Note: the PDK is modified. The flow below ran on IHP SG13G2 with a modified .lib file, in which the cells' delays, pin capacitances and power were randomly rescaled. The results are therefore not those of the original IHP SG13G2. The other PDK files (.lef, .gds, wire RC) are unchanged.

## src/rtl/noise_cdf_loader.sv

```systemverilog
// rtl/noise_cdf_loader.sv - CDF table stream loader for the 128-level noise generator
//
// Purpose: accepts DEPTH cumulative-probability entries as a valid/ready
// stream, writes them to the generator table port (location/mem_data/load_mem)
// one cycle after each accept, appends TAIL_BEATS rewrites of the last entry
// to flush the write port, then reports done and enables the generator unless
// a non-monotonic entry was seen.
//
// Ports:
//   clk_i         system clock
//   rst_i         synchronous reset, active-high
//   start_i       1-cycle pulse, begins a table load (honoured in IDLE/DONE)
//   cdf_data_i    CDF entry, ascending location order
//   cdf_valid_i   cdf_data_i valid
//   cdf_ready_o   beat accepted this cycle when cdf_valid_i is high
//   location_o    table write address
//   mem_data_o    table write data
//   load_mem_o    table write strobe
//   busy_o        load in progress (LOAD or TAIL)
//   done_o        table fully written
//   gen_en_o      generator enable (done and no error)
//   err_o         sticky non-monotonic entry flag
//   err_index_o   location of the first non-monotonic entry
module noise_cdf_loader #(
   parameter int DEPTH      = 128,
   parameter int TAIL_BEATS = 2,
   parameter int DW         = 64
) (
   input  logic          clk_i,
   input  logic          rst_i,
   input  logic          start_i,
   input  logic [DW-1:0] cdf_data_i,
   input  logic          cdf_valid_i,
   output logic          cdf_ready_o,
   output logic [7:0]    location_o,
   output logic [DW-1:0] mem_data_o,
   output logic          load_mem_o,
   output logic          busy_o,
   output logic          done_o,
   output logic          gen_en_o,
   output logic          err_o,
   output logic [7:0]    err_index_o
);

   typedef enum logic [1:0] {S_IDLE, S_LOAD, S_TAIL, S_DONE} state_e;

   localparam int          TW       = (TAIL_BEATS < 1) ? 1 : $clog2(TAIL_BEATS + 1);
   localparam logic [7:0]  LAST_IDX = 8'(DEPTH - 1);
   localparam logic [TW-1:0] TAIL_N = TW'(TAIL_BEATS);

   state_e          state_q, state_d;
   logic [7:0]      idx_q, idx_d;
   logic [DW-1:0]   prev_q, prev_d;
   logic [TW-1:0]   tail_q, tail_d;
   logic [7:0]      loc_q, loc_d;
   logic [DW-1:0]   data_q, data_d;
   logic            lm_q, lm_d;
   logic            err_q, err_d;
   logic [7:0]      eidx_q, eidx_d;
   logic            accept;

   // Ready depends only on registered state, never on cdf_valid_i.
   assign accept = cdf_valid_i && (state_q == S_LOAD);

   always_comb begin
      state_d = state_q;
      idx_d   = idx_q;
      prev_d  = prev_q;
      tail_d  = tail_q;
      loc_d   = loc_q;
      data_d  = data_q;
      lm_d    = 1'b0;
      err_d   = err_q;
      eidx_d  = eidx_q;
      case (state_q)
         S_IDLE, S_DONE: begin
            if (start_i) begin
               state_d = S_LOAD;
               idx_d   = '0;
               prev_d  = '0;
               tail_d  = '0;
               err_d   = 1'b0;
               eidx_d  = '0;
            end
         end
         S_LOAD: begin
            if (accept) begin
               lm_d   = 1'b1;
               loc_d  = idx_q;
               data_d = cdf_data_i;
               prev_d = cdf_data_i;
               // Entry 0 has no predecessor; only the first violation is recorded.
               if ((idx_q != 8'd0) && (cdf_data_i < prev_q) && !err_q) begin
                  err_d  = 1'b1;
                  eidx_d = idx_q;
               end
               // idx stops at the last entry so DEPTH=256 cannot wrap.
               if (idx_q == LAST_IDX) begin
                  state_d = S_TAIL;
                  tail_d  = '0;
               end else begin
                  idx_d = idx_q + 8'd1;
               end
            end
         end
         S_TAIL: begin
            // Idempotent rewrites of the last entry flush the pipelined address.
            if (tail_q != TAIL_N) begin
               lm_d   = 1'b1;
               loc_d  = LAST_IDX;
               data_d = prev_q;
               tail_d = tail_q + TW'(1);
            end else begin
               state_d = S_DONE;
            end
         end
         default: state_d = S_IDLE;
      endcase
   end

   always_ff @(posedge clk_i) begin
      if (rst_i) begin
         state_q <= S_IDLE;
         idx_q   <= '0;
         prev_q  <= '0;
         tail_q  <= '0;
         loc_q   <= '0;
         data_q  <= '0;
         lm_q    <= 1'b0;
         err_q   <= 1'b0;
         eidx_q  <= '0;
      end else begin
         state_q <= state_d;
         idx_q   <= idx_d;
         prev_q  <= prev_d;
         tail_q  <= tail_d;
         loc_q   <= loc_d;
         data_q  <= data_d;
         lm_q    <= lm_d;
         err_q   <= err_d;
         eidx_q  <= eidx_d;
      end
   end

   assign cdf_ready_o = (state_q == S_LOAD);
   assign busy_o      = (state_q == S_LOAD) || (state_q == S_TAIL);
   assign done_o      = (state_q == S_DONE);
   assign gen_en_o    = (state_q == S_DONE) && !err_q;
   assign err_o       = err_q;
   assign err_index_o = eidx_q;
   assign location_o  = loc_q;
   assign mem_data_o  = data_q;
   assign load_mem_o  = lm_q;

endmodule

```

## config.mk

```make
export PLATFORM = ihp-sg13g2
export DESIGN_NAME = noise_cdf_loader
export DESIGN_NICKNAME = d
export VERILOG_FILES = /design/src/rtl/noise_cdf_loader.sv
export SDC_FILE = /design/constraint.sdc
export NUM_CORES = 1
export LEC_CHECK = 0
export ABC_CLOCK_PERIOD_IN_PS = 2400
export BUFFER_PORTS_ARGS = -buffer_cell sg13g2_buf_2
export CORE_MARGIN = 20
export CORE_UTILIZATION = 45
export CTS_BUF_LIST = sg13g2_buf_4 sg13g2_buf_8
export DETAILED_ROUTE_END_ITERATION = 16
export LIB_FILES = /design/modified/sg13g2_stdcell_typ_1p20V_25C.lib
export PLACE_DENSITY = 0.7
export RECOVER_POWER = 50
export SYNTH_ARGS = -nofsm -noshare
export SYNTH_HDL_FRONTEND = slang
export SYNTH_SLANG_ARGS = --single-unit
```

## constraint.sdc

```tcl
create_clock -name clk_i -period 2.4 [get_ports clk_i]
set_input_delay 0.24 -clock clk_i [delete_from_list [all_inputs] [get_ports clk_i]]
set_output_delay 0.24 -clock clk_i [all_outputs]
set_load 0.02 [all_outputs]
```

## ihp-sg13g2_excerpts/config.mk

```make
# Excerpt of ihp-sg13g2/config.mk
# The design's config.mk overrides what is set with ?=.
export DONT_USE_CELLS += \
sg13g2_lgcp_1 \
sg13g2_sighold \
sg13g2_slgcp_1 \
sg13g2_dfrbp_2
export IO_PLACER_V ?= Metal2
export IO_PLACER_H ?= Metal3
export CORE_MARGIN ?= 17.5
export PLACE_DENSITY ?= 0.65
export MIN_ROUTING_LAYER    ?= Metal2
export MAX_ROUTING_LAYER    ?= Metal5
```

## ihp-sg13g2_excerpts/tech.lef

```lef
# Excerpt of ihp-sg13g2/lef/sg13g2_tech.lef
LAYER Metal1
  TYPE ROUTING ;
  DIRECTION HORIZONTAL ;
  PITCH 0.42 ;
  WIDTH 0.16 ;
END Metal1
LAYER Metal2
  TYPE ROUTING ;
  DIRECTION VERTICAL ;
  PITCH 0.48 ;
  WIDTH 0.20 ;
END Metal2
LAYER Metal3
  TYPE ROUTING ;
  DIRECTION HORIZONTAL ;
  PITCH 0.42 ;
  WIDTH 0.20 ;
END Metal3
LAYER Metal4
  TYPE ROUTING ;
  DIRECTION VERTICAL ;
  PITCH 0.48 ;
  WIDTH 0.20 ;
END Metal4
LAYER Metal5
  TYPE ROUTING ;
  DIRECTION HORIZONTAL ;
  PITCH 0.42 ;
  WIDTH 0.20 ;
END Metal5
# Excerpt of ihp-sg13g2/lef/sg13g2_stdcell.lef
SITE CoreSite
  CLASS CORE ;
  SIZE 0.48 BY 3.78 ;
END CoreSite
```

## ihp-sg13g2_excerpts/setRC.tcl

```tcl
# Excerpt of ihp-sg13g2/setRC.tcl
# Resistance in kohm and capacitance in pF, per um of wire. Final timing uses extracted values instead.
set_layer_rc -layer Metal2 -resistance 2.53519E-03 -capacitance 1.69121E-04
set_layer_rc -layer Metal3 -resistance 1.54329E-03 -capacitance 1.82832E-04
set_layer_rc -layer Metal4 -resistance 6.31424E-04 -capacitance 1.66454E-04
set_layer_rc -layer Metal5 -resistance 6.84051E-04 -capacitance 8.57431E-05
set_wire_rc -signal -resistance 2.07259E-03 -capacitance 1.73072E-04
set_wire_rc -clock -resistance 2.48603E-03 -capacitance 1.44812E-04
```

## ihp-sg13g2_excerpts/modified/cells.lib

```liberty
/* Modified .lib (not the original IHP SG13G2 values) */
/* An excerpt, not the whole library; the values are the modified ones that the flow read. Cells:
   for some kinds of gate, the type with the most instances after synthesis of the first run. It
   also covers part of the worst setup path after layout of the first run. Some of that path's arcs
   have their delay table, with only the index points near the path's slews and loads. Of an arc's
   conditions, only those that set its delay on the path are kept. Further tables are examples, with
   their first few index points only. Everything else is left out. */
/* /design/modified/sg13g2_stdcell_typ_1p20V_25C.lib (modified) */
library (sg13g2_stdcell_typ_1p20V_25C) {
  delay_model : table_lookup;
  capacitive_load_unit (1,pf);
  leakage_power_unit : "1pW";
  time_unit : "1ns";
  voltage_unit : "1V";
  nom_voltage : 1.2;
  power_lut_template (POWER_7x7ds1) {
    variable_1 : input_transition_time;
    variable_2 : total_output_net_capacitance;
  }
  lu_table_template (TIMING_DELAY_7x7ds1) {
    variable_1 : input_net_transition;
    variable_2 : total_output_net_capacitance;
  }
  power_lut_template (passive_POWER_7x1ds1) {
    variable_1 : input_transition_time;
  }
  cell (sg13g2_a21oi_1) {
    area : 9.072;
    cell_leakage_power : 149.965;
    pin (Y) {
      direction : "output";
      function : "!((A1*A2)+B1)";
      timing () {
        related_pin : "B1";
        timing_sense : negative_unate;
        timing_type : combinational;
        when : "(A1 * !A2)";
        cell_rise (TIMING_DELAY_7x7ds1) {
          index_1 ("0.0186, 0.0966, 0.174");
          index_2 ("0.001, 0.0234, 0.039, 0.0648, 0.108");
          values ( \
            "0.0446943, 0.179661, 0.271145, 0.421938, 0.674183", \
            "0.0721889, 0.21525, 0.306984, 0.458242, 0.710893", \
            "0.0889434, 0.24919, 0.341881, 0.493095, 0.745954" \
          );
        }
      }
      internal_power () {
        related_pin : "B1";
        rise_power (POWER_7x7ds1) {
          index_1 ("0.0186, 0.0966, 0.174");
          index_2 ("0.001, 0.0234, 0.039");
          values ( \
            "0.00295441, 0.00354387, 0.00348949", \
            "0.0028761, 0.00321601, 0.00327929", \
            "0.00307897, 0.00311517, 0.00319356" \
          );
        }
      }
    }
    pin (A1) {
      direction : "input";
      capacitance : 0.00343587;
    }
    pin (A2) {
      direction : "input";
      capacitance : 0.00347642;
    }
    pin (B1) {
      direction : "input";
      capacitance : 0.00328125;
    }
  }
  cell (sg13g2_and2_1) {
    area : 9.072;
    cell_leakage_power : 359.162;
    pin (X) {
      direction : "output";
      function : "(A*B)";
      timing () {
        related_pin : "B";
        timing_sense : positive_unate;
        timing_type : combinational;
        cell_fall (TIMING_DELAY_7x7ds1) {
          index_1 ("0.0186, 0.0966");
          index_2 ("0.0234, 0.039");
          values ( \
            "0.125043, 0.162199", \
            "0.164318, 0.201627" \
          );
        }
      }
    }
    pin (A) {
      direction : "input";
      capacitance : 0.00277139;
    }
    pin (B) {
      direction : "input";
      capacitance : 0.00276437;
    }
  }
  cell (sg13g2_buf_1) {
    area : 7.2576;
    cell_leakage_power : 191.952;
    pin (X) {
      direction : "output";
      function : "A";
    }
    pin (A) {
      direction : "input";
      capacitance : 0.00226339;
    }
  }
  cell (sg13g2_buf_2) {
    area : 9.072;
    pin (X) {
      direction : "output";
      function : "A";
      timing () {
        related_pin : "A";
        timing_sense : positive_unate;
        timing_type : combinational;
        cell_rise (TIMING_DELAY_7x7ds1) {
          index_1 ("0.0966, 0.174, 0.3294, 0.6408, 1.263");
          index_2 ("0.001, 0.0468, 0.078");
          values ( \
            "0.0944435, 0.16637, 0.210524", \
            "0.11891, 0.192333, 0.236555", \
            "0.15432, 0.232014, 0.275516", \
            "0.202946, 0.290626, 0.333672", \
            "0.268751, 0.372147, 0.416032" \
          );
        }
      }
    }
    pin (A) {
      direction : "input";
      capacitance : 0.00261926;
    }
  }
  cell (sg13g2_dfrbpq_1) {
    area : 48.9888;
    cell_leakage_power : 648.355;
    pin (Q) {
      direction : "output";
      function : "IQ";
      timing () {
        related_pin : "CLK";
        timing_sense : non_unate;
        timing_type : rising_edge;
        cell_rise (TIMING_DELAY_7x7ds1) {
          index_1 ("0.0186, 0.0966, 0.174");
          index_2 ("0.001, 0.0234");
          values ( \
            "0.114108, 0.161736", \
            "0.141535, 0.189582", \
            "0.160273, 0.208232" \
          );
        }
      }
    }
    pin (CLK) {
      direction : "input";
      capacitance : 0.00326822;
      internal_power () {
        rise_power (passive_POWER_7x1ds1) {
          index_1 ("0.0186, 0.0966, 0.174");
          values ( \
            "0.0152446, 0.0147115, 0.0147479" \
          );
        }
      }
    }
    pin (D) {
      direction : "input";
      capacitance : 0.00167515;
    }
    pin (RESET_B) {
      direction : "input";
      capacitance : 0.00600226;
    }
    ff (IQ,IQN) {
      clear : "RESET_B'";
      clocked_on : "CLK";
      next_state : "D";
    }
  }
  cell (sg13g2_inv_1) {
    area : 5.4432;
    cell_leakage_power : 74.3438;
    pin (Y) {
      direction : "output";
      function : "!(A)";
      timing () {
        related_pin : "A";
        timing_sense : negative_unate;
        timing_type : combinational;
        cell_rise (TIMING_DELAY_7x7ds1) {
          index_1 ("0.0186, 0.0966, 0.174");
          index_2 ("0.001, 0.0234, 0.039");
          values ( \
            "0.0226212, 0.0933866, 0.140951", \
            "0.0438167, 0.140117, 0.189576", \
            "0.0544052, 0.177133, 0.232361" \
          );
        }
      }
    }
    pin (A) {
      direction : "input";
      capacitance : 0.0040431;
    }
  }
  cell (sg13g2_mux2_1) {
    area : 18.144;
    cell_leakage_power : 448.337;
    pin (X) {
      direction : "output";
      function : "(!S*A0)+(S*A1)";
      timing () {
        related_pin : "A0";
        timing_sense : positive_unate;
        timing_type : combinational;
        cell_rise (TIMING_DELAY_7x7ds1) {
          index_1 ("0.0186, 0.0966, 0.174");
          index_2 ("0.001, 0.0234");
          values ( \
            "0.049768, 0.0942547", \
            "0.0721395, 0.116836", \
            "0.0873632, 0.132622" \
          );
        }
      }
    }
    pin (A0) {
      direction : "input";
      capacitance : 0.00417083;
    }
    pin (A1) {
      direction : "input";
      capacitance : 0.00432692;
    }
    pin (S) {
      direction : "input";
      capacitance : 0.00757546;
    }
  }
  cell (sg13g2_nand2_1) {
    area : 7.2576;
    cell_leakage_power : 132.43;
    pin (Y) {
      direction : "output";
      function : "!(A*B)";
      timing () {
        related_pin : "A";
        timing_sense : negative_unate;
        timing_type : combinational;
        cell_rise (TIMING_DELAY_7x7ds1) {
          index_1 ("0.0186, 0.0966, 0.174");
          index_2 ("0.001, 0.0234, 0.039");
          values ( \
            "0.0143123, 0.054722, 0.0819605", \
            "0.0275345, 0.0815932, 0.109803", \
            "0.034133, 0.102884, 0.134463" \
          );
        }
      }
    }
    pin (A) {
      direction : "input";
      capacitance : 0.00337654;
    }
    pin (B) {
      direction : "input";
      capacitance : 0.0034844;
    }
  }
  cell (sg13g2_nor2_1) {
    area : 7.2576;
    cell_leakage_power : 169.993;
    pin (Y) {
      direction : "output";
      function : "!(A+B)";
      timing () {
        related_pin : "A";
        timing_sense : negative_unate;
        timing_type : combinational;
        cell_fall (TIMING_DELAY_7x7ds1) {
          index_1 ("0.0966, 0.174, 0.3294");
          index_2 ("0.001, 0.0234");
          values ( \
            "0.0401206, 0.0961327", \
            "0.0518801, 0.123743", \
            "0.0676188, 0.165399" \
          );
        }
      }
      internal_power () {
        related_pin : "B";
        rise_power (POWER_7x7ds1) {
          index_1 ("0.0186, 0.0966, 0.174");
          index_2 ("0.001, 0.0234, 0.039");
          values ( \
            "0.00276967, 0.00328771, 0.00329082", \
            "0.00266624, 0.00297364, 0.00301768", \
            "0.0028573, 0.00294622, 0.00296983" \
          );
        }
      }
    }
    pin (A) {
      direction : "input";
      capacitance : 0.00331434;
    }
    pin (B) {
      direction : "input";
      capacitance : 0.00318178;
    }
  }
  cell (sg13g2_o21ai_1) {
    area : 9.072;
    cell_leakage_power : 278.608;
    pin (Y) {
      direction : "output";
      function : "!((A1+A2)*B1)";
      timing () {
        related_pin : "A1";
        timing_sense : negative_unate;
        timing_type : combinational;
        cell_rise (TIMING_DELAY_7x7ds1) {
          index_1 ("0.0186, 0.0966, 0.174");
          index_2 ("0.001, 0.0234");
          values ( \
            "0.0554784, 0.18561", \
            "0.0791391, 0.212507", \
            "0.0945237, 0.235525" \
          );
        }
      }
    }
    pin (A1) {
      direction : "input";
      capacitance : 0.00472017;
    }
    pin (A2) {
      direction : "input";
      capacitance : 0.00467684;
    }
    pin (B1) {
      direction : "input";
      capacitance : 0.00449348;
    }
  }
  cell (sg13g2_or2_1) {
    area : 9.072;
    cell_leakage_power : 168.896;
    pin (X) {
      direction : "output";
      function : "(A+B)";
      timing () {
        related_pin : "A";
        timing_sense : positive_unate;
        timing_type : combinational;
        cell_rise (TIMING_DELAY_7x7ds1) {
          index_1 ("0.0186, 0.0966");
          index_2 ("0.001, 0.0234");
          values ( \
            "0.0597487, 0.129681", \
            "0.0991422, 0.16963" \
          );
        }
      }
    }
    pin (A) {
      direction : "input";
      capacitance : 0.00261688;
    }
    pin (B) {
      direction : "input";
      capacitance : 0.00243495;
    }
  }
  cell (sg13g2_tiehi) {
    area : 7.2576;
    cell_leakage_power : 128.907;
    pin (L_HI) {
      direction : "output";
      function : "1";
    }
  }
  cell (sg13g2_xnor2_1) {
    area : 14.5152;
    cell_leakage_power : 294.098;
    pin (Y) {
      direction : "output";
      function : "!(A^B)";
      timing () {
        related_pin : "A";
        timing_sense : non_unate;
        timing_type : combinational;
        cell_rise (TIMING_DELAY_7x7ds1) {
          index_1 ("0.0186, 0.0966, 0.174");
          index_2 ("0.001, 0.0234");
          values ( \
            "0.0533082, 0.182687", \
            "0.080299, 0.214211", \
            "0.0970663, 0.24144" \
          );
        }
      }
    }
    pin (A) {
      direction : "input";
      capacitance : 0.00657749;
    }
    pin (B) {
      direction : "input";
      capacitance : 0.00595332;
    }
  }
}
```

Results with the modified .lib:
Cells and area after synthesis of the first run, for the excerpt's cell types
Instances and area
  nor2_1: number 175, area of all instances 1270.1 um2
  dfrbpq_1: number 158, area of all instances 7740.2 um2
  nand2_1: number 129, area of all instances 936.2 um2
  a21oi_1: number 121, area of all instances 1097.7 um2
  buf_1: number 58, area of all instances 420.9 um2
  o21ai_1: number 47, area of all instances 426.4 um2
  inv_1: number 41, area of all instances 223.2 um2
  buf_2: number 23, area of all instances 208.7 um2
  and2_1: number 22, area of all instances 199.6 um2
  xnor2_1: number 21, area of all instances 304.8 um2
  mux2_1: number 9, area of all instances 163.3 um2
  or2_1: number 2, area of all instances 18.1 um2
  tiehi: number 1, area of all instances 7.3 um2
  types not in the excerpt (24): number 261, area of all instances 2898.6 um2
  all cells: number 1068, area of all instances 15915.1 um2

Worst setup path after layout of the first run, arc by arc
With extracted wires. A load is pins plus wire; the timer also models wire resistance, so a delay can differ from the table's value at that load.
Launch
  path type: register -> register
  clock arrival at the launching flip-flop: 0.3021 ns
Arc by arc
  dfrbpq_1: timing arc CLK->Q, edges rise->rise, input wire delay 0.0000 ns, slew at the input 0.0259 ns, load 0.0170 pF, cell delay 0.1506 ns, output arrival 0.4527 ns
  buf_1: timing arc A->X, edges rise->rise, input wire delay 0.0002 ns, slew at the input 0.0563 ns, load 0.0318 pF, cell delay 0.1565 ns, output arrival 0.6094 ns
  nor2_1: timing arc A->Y, edges rise->fall, input wire delay 0.0002 ns, slew at the input 0.1367 ns, load 0.0074 pF, cell delay 0.0646 ns, output arrival 0.6743 ns
  and2_1: timing arc B->X, edges fall->fall, input wire delay 0.0000 ns, slew at the input 0.0418 ns, load 0.0369 pF, cell delay 0.1686 ns, output arrival 0.8429 ns
  a21oi_1: timing arc B1->Y, edges fall->rise, input wire delay 0.0003 ns, slew at the input 0.1272 ns, load 0.0514 pF, cell delay 0.3929 ns, output arrival 1.2360 ns
  buf_2: timing arc A->X, edges rise->rise, input wire delay 0.0005 ns, slew at the input 0.4448 ns, load 0.0596 pF, cell delay 0.2709 ns, output arrival 1.5074 ns
  buf_2: timing arc A->X, edges rise->rise, input wire delay 0.0014 ns, slew at the input 0.1328 ns, load 0.0313 pF, cell delay 0.1538 ns, output arrival 1.6626 ns
  buf_1: timing arc A->X, edges rise->rise, input wire delay 0.0002 ns, slew at the input 0.0758 ns, load 0.0259 pF, cell delay 0.1486 ns, output arrival 1.8113 ns
  a21oi_1: timing arc B1->Y, edges rise->fall, input wire delay 0.0001 ns, slew at the input 0.1128 ns, load 0.0050 pF, cell delay 0.0618 ns, output arrival 1.8732 ns
  a21oi_1: timing arc B1->Y, edges fall->rise, input wire delay 0.0000 ns, slew at the input 0.0500 ns, load 0.0048 pF, cell delay 0.0793 ns, output arrival 1.9525 ns
  nor2_1: timing arc B->Y, edges rise->fall, input wire delay 0.0000 ns, slew at the input 0.0705 ns, load 0.0032 pF, cell delay 0.0334 ns, output arrival 1.9860 ns
End of the path
  arrival time: 1.9860 ns
  required time: 2.6218 ns
  setup slack: 0.6358 ns

Results with the modified .lib:
==> results of run 1 <==
-- metal layers --
layer   track usage [%]  up-vias  routed length [um]
Metal1                -     4307                   -
Metal2            20.21     3453               17190
Metal3            14.01      100               15030
Metal4                0        0                 595
Metal5                0        -                   0
-- power by group through the flow --
stage               Sequential, uW  Combinational [uW]  Clock (uW)
CTS                           5370                1060        2390
global route                  5390                1150        2500
detailed placement            5420                1060           0
floorplan                     5470                 649           0
global placement              5410                1050           0
finish                        5370                1030        2350
-- logic make-up after synthesis --
kind of cell | count (synthesis) | share of synthesized area, %
AO/OA/AOI/OAI | 259 | 16.19
XOR/XNOR | 35 | 3.192
buffers and inverters | 132 | 6.487
flip-flops | 158 | 48.63
multiplexers | 9 | 1.026
other | 1 | 0.04560
AND/OR/NAND/NOR | 474 | 24.42
-- worst max-delay path, delay by kind of cell, from the launching register on --
family                 cells  cell delay (ps)
DFF                        1              150
and+or+nand+nor            3              260
AOI/OAI and AO/OA          3              530
buffers and inverters      4              730
-- worst paths after layout --
check	start	endpoint	slack (ps)	cells after the start
max reg2reg	state_q[1]	mem_data_o[58]	640	10
max	state_q[1]	mem_data_o[58]	640	10
min reg2reg	mem_data_o[25]	mem_data_o[25]	230	2
min	rst_i	location_o[3]	90	2
-- area by class of cell --
type | count | area share (%)
Timing Repair Buffer | 250 | 10.18
Sequential cell | 158 | 39.85
Clock buffer | 51 | 6.100
Tie cell | 158 | 5.904
Multi-Input combinational cell | 777 | 36.75
Inverter | 43 | 1.214
-- stage by stage --
step	worst slack, ps	utilization, %
final	635.8	55.87
after global routing	423.6	55.87
after CTS	579.7	56.33
after detailed placement	457.2	52.93
after global placement	493.6	52.93
after floorplan	919.8	-
-- sequential cells by signal, summed over array words and instances, names as in the netlist --
register	cells
mem_data_o	64
location_o	8
state_q	2
err_o	1
load_mem_o	1
idx_q	8
prev_q	64
err_index_o	8
tail_q	2
-- cells in the mapped netlist (3+ instances only) --
| cell type | n | area, sq um |
|---|---|---|
| a21o_1 | 6 | 76.20 |
| a21oi_1 | 121 | 1098 |
| a221oi_1 | 15 | 217.7 |
| a22oi_1 | 70 | 759.4 |
| and2_1 | 22 | 199.6 |
| buf_1 | 58 | 420.9 |
| buf_2 | 23 | 208.7 |
| buf_4 | 3 | 43.55 |
| buf_8 | 5 | 117.9 |
| dfrbpq_1 | 158 | 7740 |
| inv_1 | 41 | 223.2 |
| mux2_1 | 9 | 163.3 |
| nand2_1 | 129 | 936.2 |
| nand2b_1 | 49 | 444.5 |
| nand3_1 | 6 | 54.43 |
| nand4_1 | 12 | 130.6 |
| nor2_1 | 175 | 1270 |
| nor2b_1 | 26 | 235.9 |
| nor3_1 | 30 | 272.2 |
| nor4_1 | 7 | 76.20 |
| nor4_2 | 3 | 65.32 |
| o21ai_1 | 47 | 426.4 |
| xnor2_1 | 21 | 304.8 |
| xor2_1 | 14 | 203.2 |
-- placed cells by master (no fill, tap or decap), types with 2 or more instances in the layout --
cell type    n
nor4_1       7
nand4_1     12
tiehi      158
a21oi_1    121
nor3_1      30
nor2_1     175
o21ai_1     47
a22oi_1     70
inv_1       42
nand3_1      6
nand2_1    129
a21o_1       6
buf_8       51
nand2b_1    49
and3_1       2
dfrbpq_1   158
buf_2       72
nor4_2       3
nor2b_1     26
nand3b_1     2
xnor2_1     21
mux2_1       9
and4_1       2
buf_4        2
a221oi_1    15
and4_2       2
buf_1      176
xor2_1      14
or2_1        2
and2_1      22
==> flow_summary_export.csv, run 1 <==
group,metric,value,unit
global_route,grt_pass1_vias,8108,
critical_path,crit_path_start_kind,"flip-flop",
critical_path,slowest_delay,390,ps
clock_tree,cts_setup_buffers,0,
yosys,synth_warnings,1,
pwr,p_leak,2.116,uW
sta,tightest_slew,444.8,ps
yosys,synth_top_flop_cell,"dfrbpq_1",
route,wl_per_cell,22.84,um
layout,multi_input_area,7138,sq um
critical_path,crit_path_end_kind,"flip-flop",
yosys,avgSynthCellArea,14.90,sq um
global_route,grt_first_pass_wirelength,51.51,mm
clock_tree,cts_buffers,49,
die,initial_core_util,45.79,%
route,vias,7860,
run,maxCapViolations,0,
yosys,synth_seq_cells,158,
status,outcome,"finished with violations",
pwr,vdd.ir_drop.worst,7.897,mV
die,rows,49,
placement,dp_cells,1386,
yosys,synth-seq-area-share,48.63,%
sta,post-route-period-util,73.51,%
critical_path,criticalPathCategory,"flip-flop to flip-flop",
clock_tree,cts_resized,0,
die,fp.coreArea,34760,sq um
clock_tree,cts_buffer_depth,3,
status,failed_checks,"fanout limit",
pwr,p_switching,1586,uW
route,drt_iter0_markers,334,
pwr,pwr-share-clk,26.8,%
global_route,antenna_found_initial,0,
sta,timing.hold.ws,90.76,ps
sta,maxSlewViolCount,0,
clock_tree,cts_tree,"done",
pwr,sequentialPowerShare,61.4,%
critical_path,cp.required,2620,ps
die,die_y,228.1,um
layout,syn_to_final_growth,22.02,%
pwr,internal_power,7162,uW
die,die_area,52020,sq um
sta,drv_fanout,1,
critical_path,critical-path-slowest-cell,"a21oi_1",
pwr,power_density,450.5,nW/um^2
layout,design_area,19420,sq um
route,routed_wirelength,32.82,mm
pwr,swShare,18.13,%
layout,layout-drive-gt1-share,9.325,%
route,first_pass_iters,4,
critical_path,crit_fanout,7,
die,taps,0,
clock_tree,clk_latency,310,ps
pwr,combPwrFrac,11.8,%
yosys,netlist_instances,1068,
route,antenna_left,0,
yosys,syn-cell-area,15920,sq um
clock_tree,cts.sinks,158,
placement,gp_congestion,0.5289,
layout,n_antenna_cell,0,
layout,register_area,7740,sq um
placement,dpl.hpwl,26.32,mm
sta,setup_violations,0,
critical_path,cp.arrival,1990,ps
placement,port_buffers,153,
clock_tree,cts.clk_slew.worst_paths,30,ps
route,post-route-drc-count,0,
global_route,grt_overflow,0,
clock_tree,hold_buffers,0,
sta,max_freq,566.8,MHz
pwr,power,8750,uW
worst_hold_path,min_path_type,"input pin to flip-flop",
sta,worst_slew_margin_rel,82.26,%
sta,finalHoldViolCount,0,
sta,finClkSkew,5.464,ps
sta,period_minus_slack,1764,ps
yosys,synth_cell_types,37,
placement,placed_cell_area,18400,sq um
route,viasPerCell,5.470,
sta,finalSetupTns,0,ps
global_route,grt_max_degree,17,
layout,fill_cells,2076,
critical_path,crit_path_frequent_cell,"a21oi_1",
die,ioPinCount,154,
layout,fin_cells,1437,
clock_tree,cts-root-buf,"buf_8",
critical_path,cp_cell_sequence,"buf_1, nor2_1, and2_1, a21oi_1, buf_2, buf_2, buf_1, a21oi_1, a21oi_1, nor2_1",
global_route,track_usage,8.394,%
sta,rsz0062_at_grt,"false",
layout,fin_nets,1505,
clock_tree,cts-htree-levels,5,
die,dieWidth,228.1,um
Note: power is estimated with default switching activity, not from simulation.
==> run 2, diff against run 1 <==
ABC_AREA = 1   (was not set)
ABC_CLOCK_PERIOD_IN_PS = 1650   (was 2400)
PLACE_DENSITY = 0.69   (was 0.7)
clock period = 1.65 ns   (was 2.4 ns; I/O delays follow)
Results with the modified .lib:
==> run 2 against run 1 <==
Against the previous run:
- the run still ends with fanout limit unresolved
- cell count up 15%
- clock power up 47%
- routed wire length up 8.0%
- sequential share of layout area down 1.7 points
- combinational power rose to 4.7 times the previous value
- critical endpoint is now prev_q[46]
- core utilization up 1.4 points
- synthesized cell count up 17%
==> flow_summary_export.csv, run 2 <==
group,metric,value,unit
clock_tree,cts-root-buf,"buf_8",
sta,finalHoldViolCount,0,
pwr,power,17690,uW
pwr,vdd.ir_drop.worst,21.28,mV
die,taps,0,
route,antenna_left,0,
status,outcome,"finished with violations",
pwr,sequentialPowerShare,53.1,%
yosys,ys_top_cells_by_count,"nand2_1, inv_1, nor2_1",
placement,port_buffers,153,
die,initial_core_util,46.54,%
critical_path,crit_path_frequent_cell,"inv_1",
sta,finClkSkew,5.381,ps
clock_tree,cts_tree,"done",
placement,gp_congestion,0.5471,
pwr,p_leak,2.089,uW
global_route,grt_max_degree,17,
yosys,synth-seq-area-share,47.00,%
yosys,synthMuxAreaShare,0,%
yosys,synth_top_flop_cell,"dfrbpq_1",
layout,design_area,20280,sq um
layout,final_cell_mix,"nand2_1, inv_1, nor2_1",
route,first_pass_iters,5,
yosys,avgSynthCellArea,13.20,sq um
yosys,synth_comb_area_leader,"simple AND/OR/NAND/NOR gates",
die,fp.coreArea,35380,sq um
die,dieWidth,231.3,um
route,drt_iter0_markers,419,
global_route,track_usage,8.734,%
yosys,syn-cell-area,16470,sq um
die,die_y,231.3,um
sta,finalSetupTns,0,ps
layout,n_antenna_cell,0,
clock_tree,cts-htree-levels,5,
pwr,power_density,872.4,nW/um^2
critical_path,cp_cell_sequence,"inv_1, nor2_1, inv_1, nand2_1, a21oi_2, inv_1, nand2_2, buf_1, buf_4, buf_2, nand2_1, o21ai_1, nand2_1, inv_1",
yosys,netlist.area_leader.share,47.00,%
route,post-route-drc-count,0,
pwr,internal_power,12890,uW
sta,tightest_slew,257.7,ps
die,rows,49,
layout,fill_cells,2105,
route,wl_per_cell,21.50,um
critical_path,crit_path_end_kind,"flip-flop",
layout,mostFrequentLayoutCell,"nand2_1",
global_route,grt_overflow,0,
layout,syn_to_final_growth,23.14,%
critical_path,slowest_delay,230,ps
critical_path,reg2reg_depth,14,
critical_path,rrSetupSlack,190,ps
critical_path,critPathTopFamily,"buffers and inverters",
global_route,grt_pass1_vias,8713,
clock_tree,cts.clk_slew.worst_paths,30,ps
pwr,combPwrFrac,27.3,%
layout,layout-drive-gt1-share,9.041,%
critical_path,critical-path-slowest-cell,"buf_1",
run,maxCapViolations,0,
route,viasPerCell,5.238,
sta,worst_slew_margin_rel,89.72,%
critical_path,crit_path_start_kind,"flip-flop",
sta,drv_fanout,1,
sta,rsz0062_at_grt,"false",
yosys,netlist.top_cell.by_area,"dfrbpq_1",
route,routed_wirelength,35.43,mm
worst_hold_path,whs_path_depth,5,
clock_tree,cts_buffers,49,
die,ioPinCount,154,
critical_path,crit_fanout,8,
sta,maxSlewViolCount,0,
yosys,synth_warnings,1,
pwr,swShare,27.11,%
route,vias,8633,
placement,placed_cell_area,19260,sq um
global_route,grt_first_pass_wirelength,55.56,mm
pwr,pwr-share-clk,19.5,%
die,die_area,53500,sq um
yosys,yosys-top-cells-area,"dfrbpq_1, nand2_1, nor2_1, inv_1, a221oi_1",
critical_path,worstSetupPathDepth,14,
yosys,synth_cell_types,30,
pwr,p_switching,4797,uW
clock_tree,cts_setup_buffers,0,
critical_path,path_buf_inv,7,
sta,post-route-period-util,88.23,%
sta,setup_violations,0,
sta,max_freq,686.9,MHz
critical_path,cp.required,1870,ps
worst_hold_path,min_path_type,"input pin to flip-flop",
yosys,synth.most_common_cell,"nand2_1",
layout,fin_nets,1716,
yosys,synth_seq_cells,158,
clock_tree,cts_resized,0,
clock_tree,clk_latency,310,ps
critical_path,criticalPathCategory,"flip-flop to flip-flop",
clock_tree,hold_buffers,0,
critical_path,cp.arrival,1680,ps
sta,period_minus_slack,1456,ps
clock_tree,cts.sinks,158,
yosys,synth-compound-area-share,13.62,%
status,failed_checks,"fanout limit",
yosys,synth-simple-area-share,28.69,%
placement,dpl.hpwl,28.37,mm
global_route,antenna_found_initial,0,
yosys,netlist_instances,1248,
yosys,synth-xor-area-share,0.08814,%
clock_tree,cts_buffer_depth,3,
## run 2: power groups by stage
stage	sequential (uW)	combinational [uW]	clock (uW)
after global routing	9470	5460	3700
after CTS	9420	5100	3510
after floorplan	9870	2970	0
after global placement	9460	5020	0
final	9400	4840	3460
after detailed placement	9490	5090	0
## run 2: cell type report
cell class / count / area (sq um) / area share [%]
repair buffers: 263 / 2059 / 10.15
inverters: 213 / 1168 / 5.762
tie cells: 158 / 1147 / 5.654
multi-input cells: 805 / 6980 / 34.42
flip-flops and latches: 158 / 7740 / 38.17
clock buffers: 51 / 1185 / 5.842
## run 2: final timing paths
path	startpoint	end
worst min register to register	err_index_o[0]	err_index_o[0]
worst max-delay path	state_q[1]	prev_q[46]
worst max register to register	state_q[1]	prev_q[46]
worst min-delay path	cdf_data_i[27]	prev_q[27]
## run 2: kinds of logic after synthesis
kind of cell    after synthesis
compound gates              203
buf+inv                     284
flops                       158
xor+xnor                      1
simple gates                601
other cells                   1
## run 2: metrics by stage
stage          utilization, %  cells  worst slack (ps)  hold slack [ps]
2_1_floorplan               -   1405             524.3            234.3
3_3_place_gp            54.44   1597             225.9            220.1
3_5_place_dp            54.44   1597             192.5            219.7
4_1_cts                 57.79   1648             211.7            54.69
5_1_grt                 57.31   1648             29.69            61.55
6_report                57.31   1648             194.2            75.13
## run 2: worst min-delay path, delay by kind of cell
family	cells	cell delay (ps)
AOI/OAI and AO/OA	1	40
and+or+nand+nor	2	50
buffers and inverters	2	110
## run 2: layer usage
metal | track usage (%) | share of wire [%] | routed length (um)
Metal3 | 14.14 | 44 | 15720
Metal2 | 21.57 | 53 | 18670
Metal5 | 0 | 0.090 | 32
Metal4 | 0 | 2.8 | 1009
